==> config.mk <==
export PLATFORM = asap7
export DESIGN_NAME = multdiv_unit
export DESIGN_NICKNAME = d
export VERILOG_FILES = /design/src/rtl/multdiv_pkg.sv /design/src/rtl/multdiv_abs_neg.sv /design/src/rtl/multdiv_unit.sv
export SDC_FILE = /design/constraint.sdc
export NUM_CORES = 1
export LEC_CHECK = 0
export BUFFER_PORTS_ARGS = -buffer_cell BUFx2_ASAP7_75t_R
export CORE_MARGIN = 1.5
export CORE_UTILIZATION = 55
export CORNER = BC
export DETAILED_ROUTE_END_ITERATION = 16
export HOLD_SLACK_MARGIN = 8.0
export PLACE_DENSITY = 0.74
export SLEW_MARGIN = 20
export SYNTH_ARGS = -nofsm -noshare
export SYNTH_HDL_FRONTEND = slang
export SYNTH_SLANG_ARGS = --single-unit
==> constraint.sdc <==
# times in ps, capacitances in fF
create_clock -name clock -period 760 [get_ports clock]
set_input_delay 38 -clock clock [delete_from_list [all_inputs] [get_ports clock]]
set_output_delay 38 -clock clock [all_outputs]
set_load 2 [all_outputs]
==> src/rtl/multdiv_pkg.sv <==
// ============================================================================
// Module : multdiv_pkg
// Brief  : Shared types and constants for the iterative multiply/divide unit.
// Rev    : 1.0  initial release
// ============================================================================
`default_nettype none

package multdiv_pkg;

  localparam int MD_WIDTH = 32;
  localparam int MD_ITERS = 32;

  localparam logic [31:0] INT_MIN    = 32'h8000_0000;
  localparam logic [4:0]  ALU_OP_MUL = 5'b00110;
  localparam logic [4:0]  ALU_OP_DIV = 5'b00111;

  typedef enum logic [1:0] {
    IDLE = 2'd0,
    MULT = 2'd1,
    DIV  = 2'd2,
    DONE = 2'd3
  } md_state_t;

endpackage

`default_nettype wire

==> src/rtl/multdiv_abs_neg.sv <==
// ============================================================================
// Module : multdiv_abs_neg
// Brief  : Magnitude/sign of a signed value, or conditional negate of a magnitude.
// Rev    : 1.0  initial release
// ============================================================================
`default_nettype none

module multdiv_abs_neg #(
  parameter int W     = 32,
  parameter int OUT_W = W + 1
) (
  input  logic [W-1:0]     i_value,
  input  logic             i_abs,
  input  logic             i_neg,
  output logic             o_sign,
  output logic [OUT_W-1:0] o_value
);

  logic [OUT_W-1:0] w_ext;

  // Sign extension keeps |-2^(W-1)| exact when one extra output bit is available.
  generate
    if (OUT_W > W) begin : g_sext
      assign w_ext = {{(OUT_W-W){i_value[W-1]}}, i_value};
    end else begin : g_same
      assign w_ext = i_value;
    end
  endgenerate

  assign o_sign  = i_abs ? i_value[W-1] : i_neg;
  assign o_value = o_sign ? -w_ext : w_ext;

endmodule

`default_nettype wire

==> src/rtl/multdiv_unit.sv <==
// ============================================================================
// Module : multdiv_unit
// Brief  : Iterative signed multiply (shift-add) / divide (restoring) unit.
// Rev    : 1.0  initial release
// ============================================================================
`default_nettype none

module multdiv_unit
  import multdiv_pkg::*;
#(
  parameter int WIDTH = MD_WIDTH,
  parameter int ITERS = MD_ITERS
) (
  input  logic             clock,
  input  logic             reset_n,
  input  logic             ctrl_MULT,
  input  logic             ctrl_DIV,
  input  logic [WIDTH-1:0] data_operandA,
  input  logic [WIDTH-1:0] data_operandB,
  output logic [WIDTH-1:0] data_result,
  output logic             data_exception,
  output logic             data_resultRDY,
  output logic             busy
);

  localparam int CNT_W = (ITERS > 1) ? $clog2(ITERS) : 1;
  localparam int MAG_W = WIDTH + 1;
  localparam int ACC_W = 2 * WIDTH;

  md_state_t        r_state, w_state_nxt;
  logic [CNT_W-1:0] r_cnt;
  logic [MAG_W-1:0] r_mag_a, r_mag_b, r_rem;
  logic             r_sign;
  logic [ACC_W-1:0] r_acc;
  logic [WIDTH-1:0] r_result;
  logic             r_exc;

  logic             w_start, w_last, w_dz;
  logic [MAG_W-1:0] w_mag_a, w_mag_b;
  logic             w_sign_a, w_sign_b;
  logic [ACC_W-1:0] w_acc_mul, w_acc_div;
  logic [MAG_W:0]   w_rem_sh, w_rem_diff;
  logic [MAG_W-1:0] w_rem_nxt;
  logic             w_q_bit;
  logic [CNT_W-1:0] w_div_idx;
  logic [WIDTH-1:0] w_mag_res, w_res;
  logic             w_res_sign, w_mul_ovf, w_div_ovf;

  multdiv_abs_neg #(.W(WIDTH), .OUT_W(MAG_W)) u_abs_a (
    .i_value (data_operandA),
    .i_abs   (1'b1),
    .i_neg   (1'b0),
    .o_sign  (w_sign_a),
    .o_value (w_mag_a)
  );

  multdiv_abs_neg #(.W(WIDTH), .OUT_W(MAG_W)) u_abs_b (
    .i_value (data_operandB),
    .i_abs   (1'b1),
    .i_neg   (1'b0),
    .o_sign  (w_sign_b),
    .o_value (w_mag_b)
  );

  multdiv_abs_neg #(.W(WIDTH), .OUT_W(WIDTH)) u_neg_res (
    .i_value (w_mag_res),
    .i_abs   (1'b0),
    .i_neg   (r_sign),
    .o_sign  (w_res_sign),
    .o_value (w_res)
  );

  assign w_start = ctrl_MULT | ctrl_DIV;
  assign w_last  = (r_cnt == CNT_W'(ITERS - 1));
  assign w_dz    = (r_mag_b == '0);

  assign w_acc_mul = r_acc + (r_mag_b[r_cnt] ? (ACC_W'(r_mag_a) << r_cnt) : '0);

  // Dividend bits are consumed MSB first; a borrow out of the trial subtract means "restore".
  assign w_div_idx  = CNT_W'(WIDTH - 1) - r_cnt;
  assign w_rem_sh   = {r_rem, r_mag_a[w_div_idx]};
  assign w_rem_diff = w_rem_sh - {1'b0, r_mag_b};
  assign w_q_bit    = ~w_rem_diff[MAG_W];
  assign w_rem_nxt  = w_q_bit ? w_rem_diff[MAG_W-1:0] : w_rem_sh[MAG_W-1:0];
  assign w_acc_div  = {r_acc[ACC_W-2:0], w_q_bit};

  assign w_mag_res = (r_state == MULT) ? w_acc_mul[WIDTH-1:0] : w_acc_div[WIDTH-1:0];

  // A negative product may reach magnitude 2^(WIDTH-1); a positive one may not.
  assign w_mul_ovf = (|w_acc_mul[ACC_W-1:WIDTH]) |
                     (w_res_sign ? (w_acc_mul[WIDTH-1] & (|w_acc_mul[WIDTH-2:0]))
                                 : w_acc_mul[WIDTH-1]);
  assign w_div_ovf = ~w_res_sign & w_acc_div[WIDTH-1];

  always_ff @(posedge clock or negedge reset_n) begin
    if (!reset_n) begin
      r_state <= IDLE;
    end else begin
      r_state <= w_state_nxt;
    end
  end

  always_comb begin
    w_state_nxt = r_state;
    if (ctrl_MULT) begin
      w_state_nxt = MULT;
    end else if (ctrl_DIV) begin
      w_state_nxt = DIV;
    end else begin
      case (r_state)
        IDLE:    w_state_nxt = IDLE;
        MULT:    if (w_last) w_state_nxt = DONE;
        DIV:     if (w_dz || w_last) w_state_nxt = DONE;
        DONE:    w_state_nxt = IDLE;
        default: w_state_nxt = IDLE;
      endcase
    end
  end

  always_ff @(posedge clock or negedge reset_n) begin
    if (!reset_n) begin
      r_cnt    <= '0;
      r_mag_a  <= '0;
      r_mag_b  <= '0;
      r_rem    <= '0;
      r_sign   <= 1'b0;
      r_acc    <= '0;
      r_result <= '0;
      r_exc    <= 1'b0;
    end else if (w_start) begin
      r_mag_a <= w_mag_a;
      r_mag_b <= w_mag_b;
      r_sign  <= w_sign_a ^ w_sign_b;
      r_cnt   <= '0;
      r_acc   <= '0;
      r_rem   <= '0;
    end else begin
      case (r_state)
        MULT: begin
          r_acc <= w_acc_mul;
          r_cnt <= r_cnt + CNT_W'(1);
          if (w_last) begin
            r_result <= w_res;
            r_exc    <= w_mul_ovf;
          end
        end
        DIV: begin
          if (w_dz) begin
            r_result <= '0;
            r_exc    <= 1'b1;
          end else begin
            r_acc <= w_acc_div;
            r_rem <= w_rem_nxt;
            r_cnt <= r_cnt + CNT_W'(1);
            if (w_last) begin
              r_result <= w_res;
              r_exc    <= w_div_ovf;
            end
          end
        end
        default: ;
      endcase
    end
  end

  assign data_result    = r_result;
  assign data_exception = r_exc;
  assign data_resultRDY = (r_state == DONE);
  assign busy           = (r_state == MULT) || (r_state == DIV);

endmodule

`default_nettype wire

# ---- After elaboration in Yosys (flattened, before gate mapping)
# Index checks and enable logic that the tools add are counted.
dict set report word_totals {
  regBits 204
  in_bits 68
  output_inout_bits 35
  word_cells 84
}
dict set report classes {
  add_sub_neg 7
  magnitude_cmp 2
  n_eq_ne 10
  shifts 1
  muxes 32
  bitwise 8
  n_reduce_logical 15
}
# operator n
set ops {}
lappend ops {{$mux 33} 6}
lappend ops {{$mux 64} 3}
lappend ops {{$mux 32} 4}
lappend ops {{$pmux 64 s2} 1}
lappend ops {{$neg 33->33} 2}
lappend ops {{$add 64x64->64} 1}
lappend ops {{$pmux 32 s2} 1}
lappend ops {{$shl 33x5->64} 1}
lappend ops {{$sub 34x33->34} 1}
lappend ops {{$logic_not 33->1} 1}
lappend ops {{$neg 32->32} 1}
lappend ops {{$reduce_or 32->1} 1}
lappend ops {{$reduce_or 31->1} 1}
lappend ops {{$lt 5x7->1 const B} 2}
lappend ops {{$bmux 1 s5} 2}
lappend ops {{$mux 5} 2}
lappend ops {{$pmux 5 s2} 1}
lappend ops {{$mux 2} 4}
lappend ops {{$ne 4x4->1 const B} 2}
lappend ops {{$reduce_and 2->1} 4}
lappend ops {{$mux 1} 6}
lappend ops {{$ne 3x3->1 const B} 2}
lappend ops {{$pmux 2 s3} 1}
lappend ops {{$add 5x1->5 const B} 1}
lappend ops {{16 further kinds} 24}

# ---- Depth between registers and ports, before layout
# Gate-level depths: netlist (run 1).
dict set report logic_depth {
  ltp_word 11
  depth_mapped 26
  mapped_depth_nobuf 23
}

# ---- Modules after synthesis
# A second synthesis (run 1) with hierarchy kept.
dict set report hier_totals {
  hier_cells 3090
  hier_area_um2 374.356
}
# module instances cells_each area_per_inst_um2 seq_area_each_um2
set by_module_without_submodules {}
lappend by_module_without_submodules {multdiv_unit 1 2744 333.809 77.332}
lappend by_module_without_submodules {{multdiv_abs_neg (u_abs_a ...)} 2 117 13.589 0.000}
lappend by_module_without_submodules {{multdiv_abs_neg (u_neg_res)} 1 112 13.370 0.000}

# ---- Least setup slack after synthesis (run 1)
# Ideal clock, no wire load.
dict set report synth_path {
  path_type {register to register}
  from {register r_cnt[0]}
  to {register r_rem[30]}
  arrival_time_ps 579.9
  required_time_ps 745.3
  setup_slack_ps 165.4
  path_stages_with_launch 27
  path_buffers 3
  cell_sequence {DFFASRHQNx1 > BUFx6f > INVx2 > BUFx3 > BUFx3 > OA211x2 > AO21x1 > OA211x2 > OR3x1 > AO21x1 > FAx1 > MAJx2 > AO211x2 > AO32x1 > AOI221x1 > OR5x1 > AND4x1 > OR3x1 > AO222x2 > AO221x1 > AND4x1 > AO31x2 > AND2x2 > AO21x1 > XNOR2x2 > AND4x1 > OR3x1}
}
dict set report synth_between {
  elab_chain_len 8
}
# item line_no
set synth_lines {}
lappend synth_lines {{start, declared} multdiv_unit.sv:31} ;# logic [CNT_W-1:0] r_cnt;
lappend synth_lines {{start signal, assigned} multdiv_unit.sv:141} ;# r_cnt <= r_cnt + CNT_W'(1);
lappend synth_lines {{start signal, assigned} multdiv_unit.sv:154} ;# r_cnt <= r_cnt + CNT_W'(1);
lappend synth_lines {{$sub 5x5->5} multdiv_unit.sv:80} ;# assign w_div_idx = CNT_W'(WIDTH - 1) - r_cnt;
lappend synth_lines {{$bmux 1 s5} multdiv_unit.sv:81} ;# assign w_rem_sh = {r_rem, r_mag_a[w_div_idx]};
lappend synth_lines {{$mux 1 (not written as such)} multdiv_unit.sv:81}
lappend synth_lines {{$sub 34x33->34} multdiv_unit.sv:82} ;# assign w_rem_diff = w_rem_sh - {1'b0, r_mag_b};
lappend synth_lines {{$mux 33} multdiv_unit.sv:84} ;# assign w_rem_nxt = w_q_bit ? w_rem_diff[MAG_W-1:0] : w_rem_sh[MAG_W-1:0];
lappend synth_lines {{$mux 33} multdiv_unit.sv:148} ;# if (w_dz) begin
lappend synth_lines {{$mux 33} multdiv_unit.sv:138} ;# case (r_state)
lappend synth_lines {{$mux 33} multdiv_unit.sv:130} ;# end else if (w_start) begin
lappend synth_lines {{end signal, assigned} multdiv_unit.sv:153} ;# r_rem <= w_rem_nxt;
lappend synth_lines {{end, declared} multdiv_unit.sv:32} ;# logic [MAG_W-1:0] r_mag_a, r_mag_b, r_rem;
# No other way between the ends. The select of a mux whose other input is x is not followed.
# A chain may end at the register's enable or synchronous reset.

# ---- Worst setup path in the final report (run 1)
# Same ends and word-level chain as after synthesis.

==> out/qor.csv, run 1 <==
stage;metric;value;unit
sta;Fin. Hold Viols;0;
final_layout;Finished Cell Area;380;sq um
setup_path;worst setup path startpoint;r_cnt[0];
drt;DRT Pass-1 Iters;4;
setup_path;Critical Path End;r_rem[30];
run_status;status;finished clean;
die;die area;805;sq um
drt;Starting DRT DRC Count;752;
setup_path;worst r2r dst;r_rem[30];
logic_synthesis;synthesized cell area;354;sq um
sta;Final Setup Violations;0;
clocking;Num CTS Buffers;14;
clocking;CTS tree;built;
logic_synthesis;#FFs+latches synth;202;
logic_synthesis;XOR/XNOR Fraction of Synth Area;12.6;%
clocking;insertion delay to the later sink of the worst-skew pair;72;ps
die;I/O pin total;103;
worst_hold_path;worst hold path class;in2reg;
logic_synthesis;post-synthesis simple-gate area fraction;27.6;%
place;DP Wirelength;6730;um
setup_path;Worst EP arrival;754;ps
grt;gr usage total;12.5;%
logic_synthesis;post-synth cell types;48;
drt;Via Count;29200;
logic_synthesis;largest cells by area after synthesis;DFFASRHQNx1 22%, XNOR2x2 9.1%, AO21x1 6.9%, AND2x2 6.7%, OA211x2 4.5%;
final_layout;Layout area overhead;7.25;%
die;row count;93;
sta;period utilisation layout;92.1;%
clocking;clk sinks;202;
setup_path;CP Capture Type;flop;
setup_path;Worst R2R Start;r_cnt[0];
clocking;Post-CTS Resized;0;
sta;RSZ-0062 raised after global routing;false;
die;core area;636;sq um
final_layout;diodes inserted;0;
grt;first-pass GRT wire length;13300;um
run;max-cap viol count;0;
setup_path;worst r2r path cells;23;
setup_path;Worst path max stage delay;87;ps
logic_synthesis;Synth async-reset ratio;100;%
drt;post-route ant nets;0;
sta;Slew Limit Fails;0;
setup_path;crit-path cells;INVx2 > OA211x2 > OR3x1 > OA211x2 > OR3x1 > AO21x1 > FAx1 > MAJx2 > AO211x2 > AO32x1 > AOI221x1 > OR5x1 > AND4x1 > OR3x1 > AO222x2 > AO221x1 > AND4x1 > AO31x2 > AND2x2 > AO21x1 > XNOR2x2 > AND4x1 > OR3x1;
drt;DRC viols;0;
final_layout;Final nets;3222;
clocking;clock slew at reported path FFs;14;ps
setup_path;Req. time, crit path;814;ps
final_layout;fraction of layout cells with a size suffix above 1;40.4;%
logic_synthesis;largest family of logic cells by synthesized area;compound AO/OA/AOI/OAI gates;
grt;largest net degree at the start of global routing;110;
sta;Max Clk Rate;1430;MHz
power;power density over cell area;3340;mW/mm^2
drt;wire length per cell;2.58;um
place;DP Area;366;sq um
logic_synthesis;Yosys top cell by area;DFFASRHQNx1;
setup_path;Worst Path Max Fanout;32;
clocking;Max Root-Sink Buffers;3;
sta;Worst Max-Slew Pin Slew;305;ps
place;placer congestion estimate;0.642;
sta;Rel. slew slack;4.79;%
die;Initial Util;55.7;%
sta;final setup skew;10.5;ps
logic_synthesis;compound-cell area share of the yosys netlist;29.1;%
power;worst vdd ir;0.00184;V
sta;setup_tns;0;ps
grt;vias in the first global route;25000;
logic_synthesis;Adder-Cell Fraction of Synth Area;2.49;%
drt;Via-to-Cell Ratio;8.60;
sta;hold slack;11.8;ps
grt;global route overflow;0;
die;die width;28.4;um
logic_synthesis;Syn Inst Count;2881;
place;IO Port Bufs;102;
sta;crit path time final;700;ps
clocking;clk root buf;BUFx8;
logic_synthesis;area share of the largest cell type after synthesis;21.6;%
setup_path;Critical-path top delay cell;DFFASRHQNx1;
logic_synthesis;sequential-to-total area share from yosys stat;21.6;%
logic_synthesis;Main synth FF type;DFFASRHQNx1;
setup_path;most frequent CP cell;OR3x1;
logic_synthesis;synthesized area per cell;0.123;sq um
setup_path;CP Launch Type;flop;
drt;WL final;8740;um
setup_path;reg-to-reg slack, setup;60;ps
setup_path;critical path class;reg2reg;
die;Die Y;28.4;um
power;Static Leak;0.246;uW
clocking;H-Tree Depth;1;
logic_synthesis;Yosys warnings;1;
[worst min-delay path by stage]
| stage | startpoint | endpoint | slack (ps) | cells after the start |
|---|---|---|---|---|
| 3_5_place_dp | data_result[5] | data_result[5] | 39 | 1 |
| 2_1_floorplan | reset_n | data_exception | 21 | 0 |
| 3_3_place_gp | r_acc[54] | r_acc[54] | 39 | 1 |
| 5_1_grt | data_operandA[24] | r_mag_a[24] | 9 | 4 |
| 6_report | data_operandA[24] | r_mag_a[24] | 12 | 4 |
| 4_1_cts | data_operandB[24] | r_mag_b[24] | 9 | 4 |
[layout by cell type, fill, tap and decap left out, drive strengths merged, types with 27 or more instances in the layout]
master     instances
AND2             273
NAND2            172
AND3             169
OAI21             37
OR3              168
OA21             138
AO21             279
INV              219
AOI21             31
OA211            136
OR2               61
MAJ               64
DFFASRHQN        202
XNOR2            204
AO32              52
AO31              27
AND4              59
XOR2              73
NOR2              59
BUF              255
OAI22             94
TIEHI            202
[synthesized netlist by cell type, types with 3 or more instances]
| cell type | n |
|---|---|
| MAJx2 | 64 |
| NOR3x1 | 22 |
| OA21x2 | 138 |
| OAI21x1 | 37 |
| OR2x2 | 61 |
| OA22x2 | 3 |
| BUFx3 | 13 |
| INVx1 | 215 |
| BUFx6f | 6 |
| AND5x1 | 26 |
| AO31x2 | 27 |
| OA31x2 | 7 |
| AOI22x1 | 5 |
| AO33x2 | 8 |
| OAI22x1 | 94 |
| AND2x2 | 273 |
| AO22x1 | 7 |
| OR4x1 | 18 |
| AO32x1 | 52 |
| AO222x2 | 3 |
| NAND2x1 | 172 |
| BUFx2 | 160 |
| DFFASRHQNx1 | 202 |
| AND3x1 | 169 |
| NOR2x1 | 59 |
| AOI21x1 | 31 |
| AO221x1 | 23 |
| AOI211x1 | 10 |
| NAND3x1 | 17 |
| OR3x1 | 167 |
| AO21x1 | 279 |
| AND4x1 | 59 |
| XNOR2x2 | 202 |
| XOR2x2 | 73 |
| AO211x2 | 14 |
| OR5x1 | 12 |
| OA211x2 | 136 |
[sequential cells by signal (all words and copies together), names as in the netlist]
signal	cells
r_sign	1
r_mag_a	32
r_mag_b	32
r_rem	33
data_result	32
r_cnt	5
r_state	2
data_exception	1
r_acc	64
[metal layers]
layer	routed length [um]	GRT usage, %
M6	0	0
M4	1070	2.24
M7	0	0
M3	4290	25.8
M2	3210	30.9
M5	171	1.72
[power by group]
part | internal, uW | switching (uW)
combinational | 297 | 301
clock | 186 | 166
sequential | 280 | 38.3
[stage by stage]
| step | setup WS [ps] | total power, uW | util [%] | instances |
|---|---|---|---|---|
| after global routing | 42.0 | 1300 | 59.7 | 3393 |
| after floorplan | 165 | 834 | - | 3082 |
| after detailed placement | 74.3 | 902 | 57.5 | 3262 |
| after global placement | 80.5 | 896 | 57.5 | 3262 |
| final | 60.0 | 1270 | 59.7 | 3393 |
| after CTS | 66.3 | 1260 | 59.7 | 3392 |
[logic make-up (layout without fill, tap and decap cells)]
kind of cell,count (synthesis),count (layout)
AO/OA/AOI/OAI,879,879
XOR/XNOR,277,277
adder cells (fa/ha/maj),66,66
buffers and inverters,399,477
flip-flops,202,202
other,1,202
AND/OR/NAND/NOR,1057,1057
[repair_timing]
action                    in CTS  in global routing
hold buffers                 106                  0
hold endpoints to repair     120                  0
setup buffers                  0                  0
[area by class of cell]
cell class,count,area [sq um]
clock buffers,19,4.88
clock inverters,5,1.27
fillers,3398,256
inverters,217,9.52
multi-input cells,2279,254
flip-flops and latches,202,76.6
well taps,233,6.79
tie cells,202,8.84
repair buffers,236,18.1
[critical path: cells and delay by family, from the launching register on]
kind	cells	cell delay, ps
fa+ha+maj	2	55
buf+inv	1	52
compound gates	10	256
simple gates	9	200
xor+xnor	1	22
flops	1	87
No activity file was read; power rests on OpenSTA's default activity.
==> run 2, diff against run 1 <==
Settings changed: CTS_BUF_LIST set to BUFx8_ASAP7_75t_R.
==> run 2 against run 1 <==
  * Total power down 2.0%
  * Routed wire length down 0.64%
  * Clock power down 6.5%
  * Critical path depth unchanged
  * First-iteration DRC count up 2.9%
  * Final area down 0.65%
  * Global-route usage down 0.083 points
  * Final cell count down 0.35%
  * Sequential power about the same
  * Clock-buffer cell count up 10
  * Critical endpoint unchanged
==> out/qor.csv, run 2 (synthesis gave the netlist of run 1 again) <==
stage;metric;value;unit;change
die;Die Y;28.4;um;unchanged
setup_path;Buf/Inv on CP;1;;unchanged
grt;global route overflow;0;;unchanged
sta;period utilisation layout;92.1;%;about the same
setup_path;CP Capture Type;flop;;unchanged
die;core area;636;sq um;unchanged
grt;first-pass GRT wire length;13200;um;was 13,300 um
drt;post-route ant nets;0;;unchanged
drt;M2 wire length;3230;um;was 3210 um
sta;Worst Max-Slew Pin Slew;283;ps;was 305 ps
drt;DRT Pass-1 Iters;4;;unchanged
clocking;clock slew at reported path FFs;12;ps;was 14 ps
drt;WL final;8680;um;was 8740 um
power;power density over cell area;3290;mW/mm^2;was 3340 mW/mm^2
sta;Max Clk Rate;1430;MHz;about the same
sta;Fin. Hold Viols;0;;unchanged
setup_path;Worst EP arrival;752;ps;was 754 ps
run_status;status;finished clean;;unchanged
power;worst vdd ir;0.00174;V;was 0.00184 V
drt;wire length per cell;2.57;um;was 2.58 um
clocking;Max Root-Sink Buffers;3;;unchanged
power;Design Power;1240;uW;was 1270 uW
grt;vias in the first global route;24900;;was 25,000
final_layout;most common cell after layout, fill and taps aside;AO21x1;;unchanged
run;max-cap viol count;0;;unchanged
worst_hold_path;worst hold path class;in2reg;;unchanged
place;placer congestion estimate;0.642;;unchanged
die;die area;805;sq um;unchanged
drt;Starting DRT DRC Count;774;;was 752
drt;M3 WL post-DR;4240;um;was 4290 um
final_layout;Biggest register;r_acc;;unchanged
sta;Slew Limit Fails;0;;unchanged
setup_path;crit-path cells;INVx2 > OA211x2 > OR3x1 > OA211x2 > OR3x1 > AO21x1 > FAx1 > MAJx2 > AO211x2 > AO32x1 > AOI221x1 > OR5x1 > AND4x1 > OR3x1 > AO222x2 > AO221x1 > AND4x1 > AO31x2 > AND2x2 > AO21x1 > XNOR2x2 > AND4x1 > OR3x1;;unchanged
setup_path;Worst Path Max Fanout;32;;unchanged
clocking;insertion delay to the later sink of the worst-skew pair;67;ps;was 72 ps
setup_path;CP Launch Type;flop;;unchanged
power;Static Leak;0.244;uW;was 0.246 uW
sta;Rel. slew slack;11.5;%;was 4.79%
die;I/O pin total;103;;unchanged
final_layout;most frequent cells in the layout;278 x AO21x1, 273 x AND2x2, 222 x INVx1;;was 278 x AO21x1, 273 x AND2x2, 215 x INVx1
setup_path;delay-heaviest family, CP;compound AO/OA/AOI/OAI gates;;unchanged
setup_path;Critical-path top delay cell;DFFASRHQNx1;;unchanged
setup_path;most frequent CP cell;OR3x1;;unchanged
final_layout;number of fill cells;3462;;was 3,398
die;die width;28.4;um;unchanged
drt;DRC viols;0;;unchanged
final_layout;max reg flops;64;;unchanged
place;IO Port Bufs;102;;unchanged
final_layout;Final nets;3205;;was 3,222
die;Initial Util;55.7;%;unchanged
clocking;CTS tree;built;;unchanged
clocking;clk sinks;202;;unchanged
clocking;Num CTS Buffers;25;;was 14
final_layout;diodes inserted;0;;unchanged
clocking;H-Tree Depth;1;;unchanged
grt;largest net degree at the start of global routing;110;;unchanged
sta;setup_tns;0;ps;unchanged
final_layout;Largest regs;r_acc x64, r_rem x33;;unchanged
setup_path;Req. time, crit path;812;ps;was 814 ps
final_layout;Layout area overhead;6.55;%;was 7.25%
drt;WL M4;1020;um;was 1070 um
drt;Via Count;28900;;was 29,200
final_layout;fraction of layout cells with a size suffix above 1;40.0;%;was 40.4%
grt;gr usage total;12.4;%;was 12.5%
sta;RSZ-0062 raised after global routing;false;;unchanged
setup_path;critical path class;reg2reg;;unchanged
sta;final setup skew;4.36;ps;was 10.5 ps
die;row count;93;;unchanged
sta;crit path time final;700;ps;about the same
drt;Via-to-Cell Ratio;8.55;;was 8.60
setup_path;Worst path max stage delay;87;ps;about the same
final_layout;Final Util;59.3;%;was 59.7%
place;DP Wirelength;6730;um;unchanged
clocking;clk root buf;BUFx8;;unchanged
sta;Final Setup Violations;0;;unchanged
[run 2: changes by cell type in the layout (fill, tap and decap cells not counted), sizes merged]
cell | previous run | this run
CKINVDC | 3 | 0
INV | 219 | 228
BUF | 255 | 237
[run 2: metal layers]
layer  track usage [%]  vias to the layer above  part of all wire [%]
M1                   -                    10600                     -
M2                30.8                    16100                    37
M3                25.3                     2006                    49
M4                2.33                      189                    12
M5                1.85                        6                   2.1
M6                   0                        0                 0.069
M7                   0                        -                     0
[run 2: path summary, 6_finish.rpt]
check | start | end | slack [ps] | cells past startpoint
hold / removal | data_operandA[24] | r_mag_a[24] | 13 | 4
setup reg to reg | r_cnt[0] | r_rem[30] | 60 | 23
min in group asynchronous | reset_n | r_mag_b[17] | 13 | 4
max in group asynchronous | reset_n | r_acc[41] | 646 | 5
hold reg to reg | r_acc[54] | r_acc[54] | 39 | 1
setup / recovery | r_cnt[0] | r_rem[30] | 60 | 23
[run 2: repair_timing]
action,CTS,global route
hold endpoints to repair,120,0
endpoints found under the setup margin,0,0
resized for setup,0,0
setup buffers,0,0
hold buffers,78,0
[run 2: through the flow]
step | cells | instance area [sq um] | worst slack (ps) | hold WS [ps]
final | 3381 | 377 | 60.0 | 12.6
after CTS | 3380 | 377 | 70.0 | 8.06
after global placement | 3262 | 366 | 80.5 | 38.5
after detailed placement | 3262 | 366 | 74.3 | 38.9
after global routing | 3381 | 377 | 44.0 | 9.08
after floorplan | 3082 | 363 | 165 | 21.1
[run 2: worst register-to-register path, stage by stage, from the launching register on]
cell and delay [ps]:
DFFASRHQNx1 87, INVx2 59, OA211x2 52, OR3x1 25, OA211x2 29, OR3x1 29
AO21x1 27, FAx1 29, MAJx2 27, AO211x2 21, AO32x1 22, AOI221x1 21
OR5x1 40, AND4x1 15, OR3x1 23, AO222x2 32, AO221x1 21, AND4x1 19
AO31x2 18, AND2x2 16, AO21x1 16, XNOR2x2 22, AND4x1 22, OR3x1 12
[run 2: final cells by class]
class / count / area, sq um / area share (%)
tie cells: 202 / 8.84 / 2.34
well taps: 233 / 6.79 / 1.80
multi-input cells: 2279 / 254 / 67.3
flip-flops and latches: 202 / 76.6 / 20.3
clock buffers: 29 / 5.07 / 1.34
repair buffers: 208 / 16.0 / 4.24
clock inverters: 11 / 0.642 / 0.170
inverters: 217 / 9.52 / 2.52
[run 2: where the power goes]
group,switching [uW],internal [uW],total (uW)
registers,38.1,281,319
logic,300,294,595
clock network,152,177,329
==> run 3, diff against run 2 <==
Settings changed: GPL_TIMING_DRIVEN set to 0, PLACE_DENSITY 0.74 to 0.81.
==> run 3 against run 2 <==
  * Sequential share of layout area shrank 0.72 points
  * Die area unchanged
  * Global-route usage is 1.2 points higher
  * Final cell count is 5.2% higher
  * Final area rose by 3.7%
  * Non-clock buffer count increased by 167
  * Fmax is 6.1% higher
  * Sequential cell count unchanged
  * Total power is 3.5% higher
  * Via count rose by 4.8%
  * Utilization increased by 2.2 points
  * Combinational power is 6.7% higher
  * Critical path type unchanged
  * Critical endpoint unchanged
  * Largest cell class unchanged
==> out/qor.csv, run 3 (synthesis gave the netlist of run 1 again) <==
stage;metric;value;unit;change
setup_path;worst r2r dst;r_rem[30];;unchanged
setup_path;Req. time, crit path;812;ps;about the same
final_layout;Final nets;3373;;was 3,205
setup_path;Critical Path End;r_rem[30];;unchanged
sta;Slew Limit Fails;0;;unchanged
power;power density over cell area;3290;mW/mm^2;about the same
worst_hold_path;hold path depth;4;;unchanged
place;placer congestion estimate;0.681;;was 0.642
final_layout;fraction of layout cells with a size suffix above 1;43.1;%;was 40.0%
final_layout;diodes inserted;0;;unchanged
setup_path;CP Launch Type;flop;;unchanged
drt;wire length per cell;2.66;um;was 2.57 um
final_layout;Layout area overhead;10.5;%;was 6.55%
sta;crit path time final;660;ps;was 700 ps
clocking;Post-CTS Resized;0;;unchanged
sta;Final Setup Violations;0;;unchanged
grt;vias in the first global route;26900;;was 24,900
sta;Rel. slew slack;48.3;%;was 11.5%
drt;Via Count;30300;;was 28,900
die;core area;636;sq um;unchanged
setup_path;Worst Path Max Fanout;10;;was 32
sta;final setup skew;6.76;ps;was 4.36 ps
clocking;setup bufs post-CTS;0;;unchanged
final_layout;most common cell after layout, fill and taps aside;BUFx2;;was AO21x1
sta;RSZ-0062 raised after global routing;false;;unchanged
run;max-cap viol count;0;;unchanged
drt;DRT Pass-1 Iters;6;;was 4
clocking;Num CTS Buffers;26;;was 25
clocking;CTS tree;built;;unchanged
setup_path;CP Capture Type;flop;;unchanged
setup_path;Worst R2R Start;r_cnt[0];;unchanged
die;I/O pin total;103;;unchanged
sta;hold slack;12.7;ps;was 12.6 ps
die;die width;28.4;um;unchanged
setup_path;Worst EP arrival;712;ps;was 752 ps
drt;post-route ant nets;0;;unchanged
die;Die Y;28.4;um;unchanged
final_layout;most frequent cells in the layout;349 x BUFx2, 279 x AO21x1, 273 x AND2x2;;was 278 x AO21x1, 273 x AND2x2, 222 x INVx1
sta;Worst Max-Slew Pin Slew;165;ps;was 283 ps
place;IO Port Bufs;102;;unchanged
die;Initial Util;55.7;%;unchanged
power;Static Leak;0.257;uW;was 0.244 uW
drt;Via-to-Cell Ratio;8.52;;was 8.55
sta;Fin. Hold Viols;0;;unchanged
place;DP Wirelength;7710;um;was 6730 um
sta;period utilisation layout;86.8;%;was 92.1%
drt;WL final;9460;um;was 8680 um
die;row count;93;;unchanged
setup_path;worst setup path startpoint;r_cnt[0];;unchanged
setup_path;reg-to-reg slack, setup;100;ps;was 60 ps
sta;setup_tns;0;ps;unchanged
power;Design Power;1290;uW;was 1240 uW
clocking;Max Root-Sink Buffers;3;;unchanged
grt;first-pass GRT wire length;14300;um;was 13,200 um
grt;largest net degree at the start of global routing;69;;was 110
clocking;clock slew at reported path FFs;12;ps;about the same
clocking;clk sinks;202;;unchanged
clocking;insertion delay to the later sink of the worst-skew pair;70;ps;was 67 ps
drt;Starting DRT DRC Count;719;;was 774
clocking;H-Tree Depth;1;;unchanged
clocking;clk root buf;BUFx8;;unchanged
setup_path;critical path class;reg2reg;;unchanged
final_layout;Biggest register;r_acc;;unchanged
worst_hold_path;worst hold path class;in2reg;;unchanged
run_status;status;finished clean;;unchanged
final_layout;Largest regs;r_acc x64, r_rem x33;;unchanged
final_layout;number of fill cells;3446;;was 3,462
sta;Max Clk Rate;1520;MHz;was 1430 MHz
final_layout;max reg flops;64;;unchanged
grt;global route overflow;0;;unchanged
die;die area;805;sq um;unchanged
setup_path;worst r2r path cells;26;;was 23
drt;DRC viols;0;;unchanged
power;worst vdd ir;0.00175;V;was 0.00174 V
grt;gr usage total;13.6;%;was 12.4%
==> run 3: critical path, cell delays in order, from the launching register on <==
cell         delay, ps
DFFASRHQNx1         43
BUFx6f              19
INVx2               11
BUFx3               20
BUFx3               21
OA211x2             30
AO21x1              27
OA211x2             31
OR3x1               33
AO21x1              27
FAx1                26
MAJx2               26
AO211x2             21
AO32x1              22
AOI221x1            20
OR5x1               39
AND3x1              17
AO221x1             23
AO222x2             31
AO221x1             21
AND4x1              20
AO31x2              18
AND2x2              16
AO21x1              16
XNOR2x2             22
AND4x1              22
OR3x1               12
==> run 3: what timing repair did <==
action                     4_1_cts  5_1_grt
setup endpoints to repair        0        0
hold buffers                    88        0
hold endpoints to repair       133        0
==> run 3: area by class of cell <==
class / count / area [sq um] / share of cell area (%)
repair buffers: 193 / 14.9 / 3.80
well taps: 233 / 6.79 / 1.74
inverters: 217 / 9.52 / 2.43
clock buffers: 30 / 5.25 / 1.34
tie cells: 202 / 8.84 / 2.26
flip-flops and latches: 202 / 76.6 / 19.6
clock inverters: 18 / 1.33 / 0.339
plain buffers: 182 / 14.2 / 3.62
multi-input cells: 2279 / 254 / 64.9
==> run 3: worst min path at each step <==
stage                                  from             end
final                     data_operandA[19]     r_mag_a[19]
after floorplan                     reset_n  data_exception
after detailed placement            reset_n     r_mag_b[21]
after CTS                 data_operandB[28]     r_mag_b[28]
after global placement            r_acc[54]       r_acc[54]
after global routing      data_operandB[28]     r_mag_b[28]
==> run 3: layer usage <==
layer | up-vias | global-route usage [%] | routed length (um)
M4 | 282 | 3.20 | 1410
M1 | 11000 | - | -
M2 | 16200 | 31.1 | 3030
M6 | 4 | 0.130 | 10
M5 | 6 | 3.54 | 374
M7 | - | 0.167 | 13
M3 | 2819 | 28.3 | 4620
==> run 3: power breakdown <==
| group | total, uW | switching [uW] | internal [uW] |
|---|---|---|---|
| Clock | 347 | 161 | 186 |
| Sequential | 303 | 22.4 | 281 |
| Combinational | 635 | 327 | 308 |
| Total | 1290 | 510 | 775 |
==> run 3: per-stage QoR <==
step | area [sq um] | instances | setup slack [ps] | util [%]
4_1_cts | 391 | 3556 | 106 | 61.5
6_report | 391 | 3556 | 100 | 61.5
5_1_grt | 391 | 3556 | 87.3 | 61.5
3_3_place_gp | 377 | 3417 | 116 | 59.3
3_5_place_dp | 378 | 3420 | 111 | 59.5
2_1_floorplan | 363 | 3082 | 165 | -
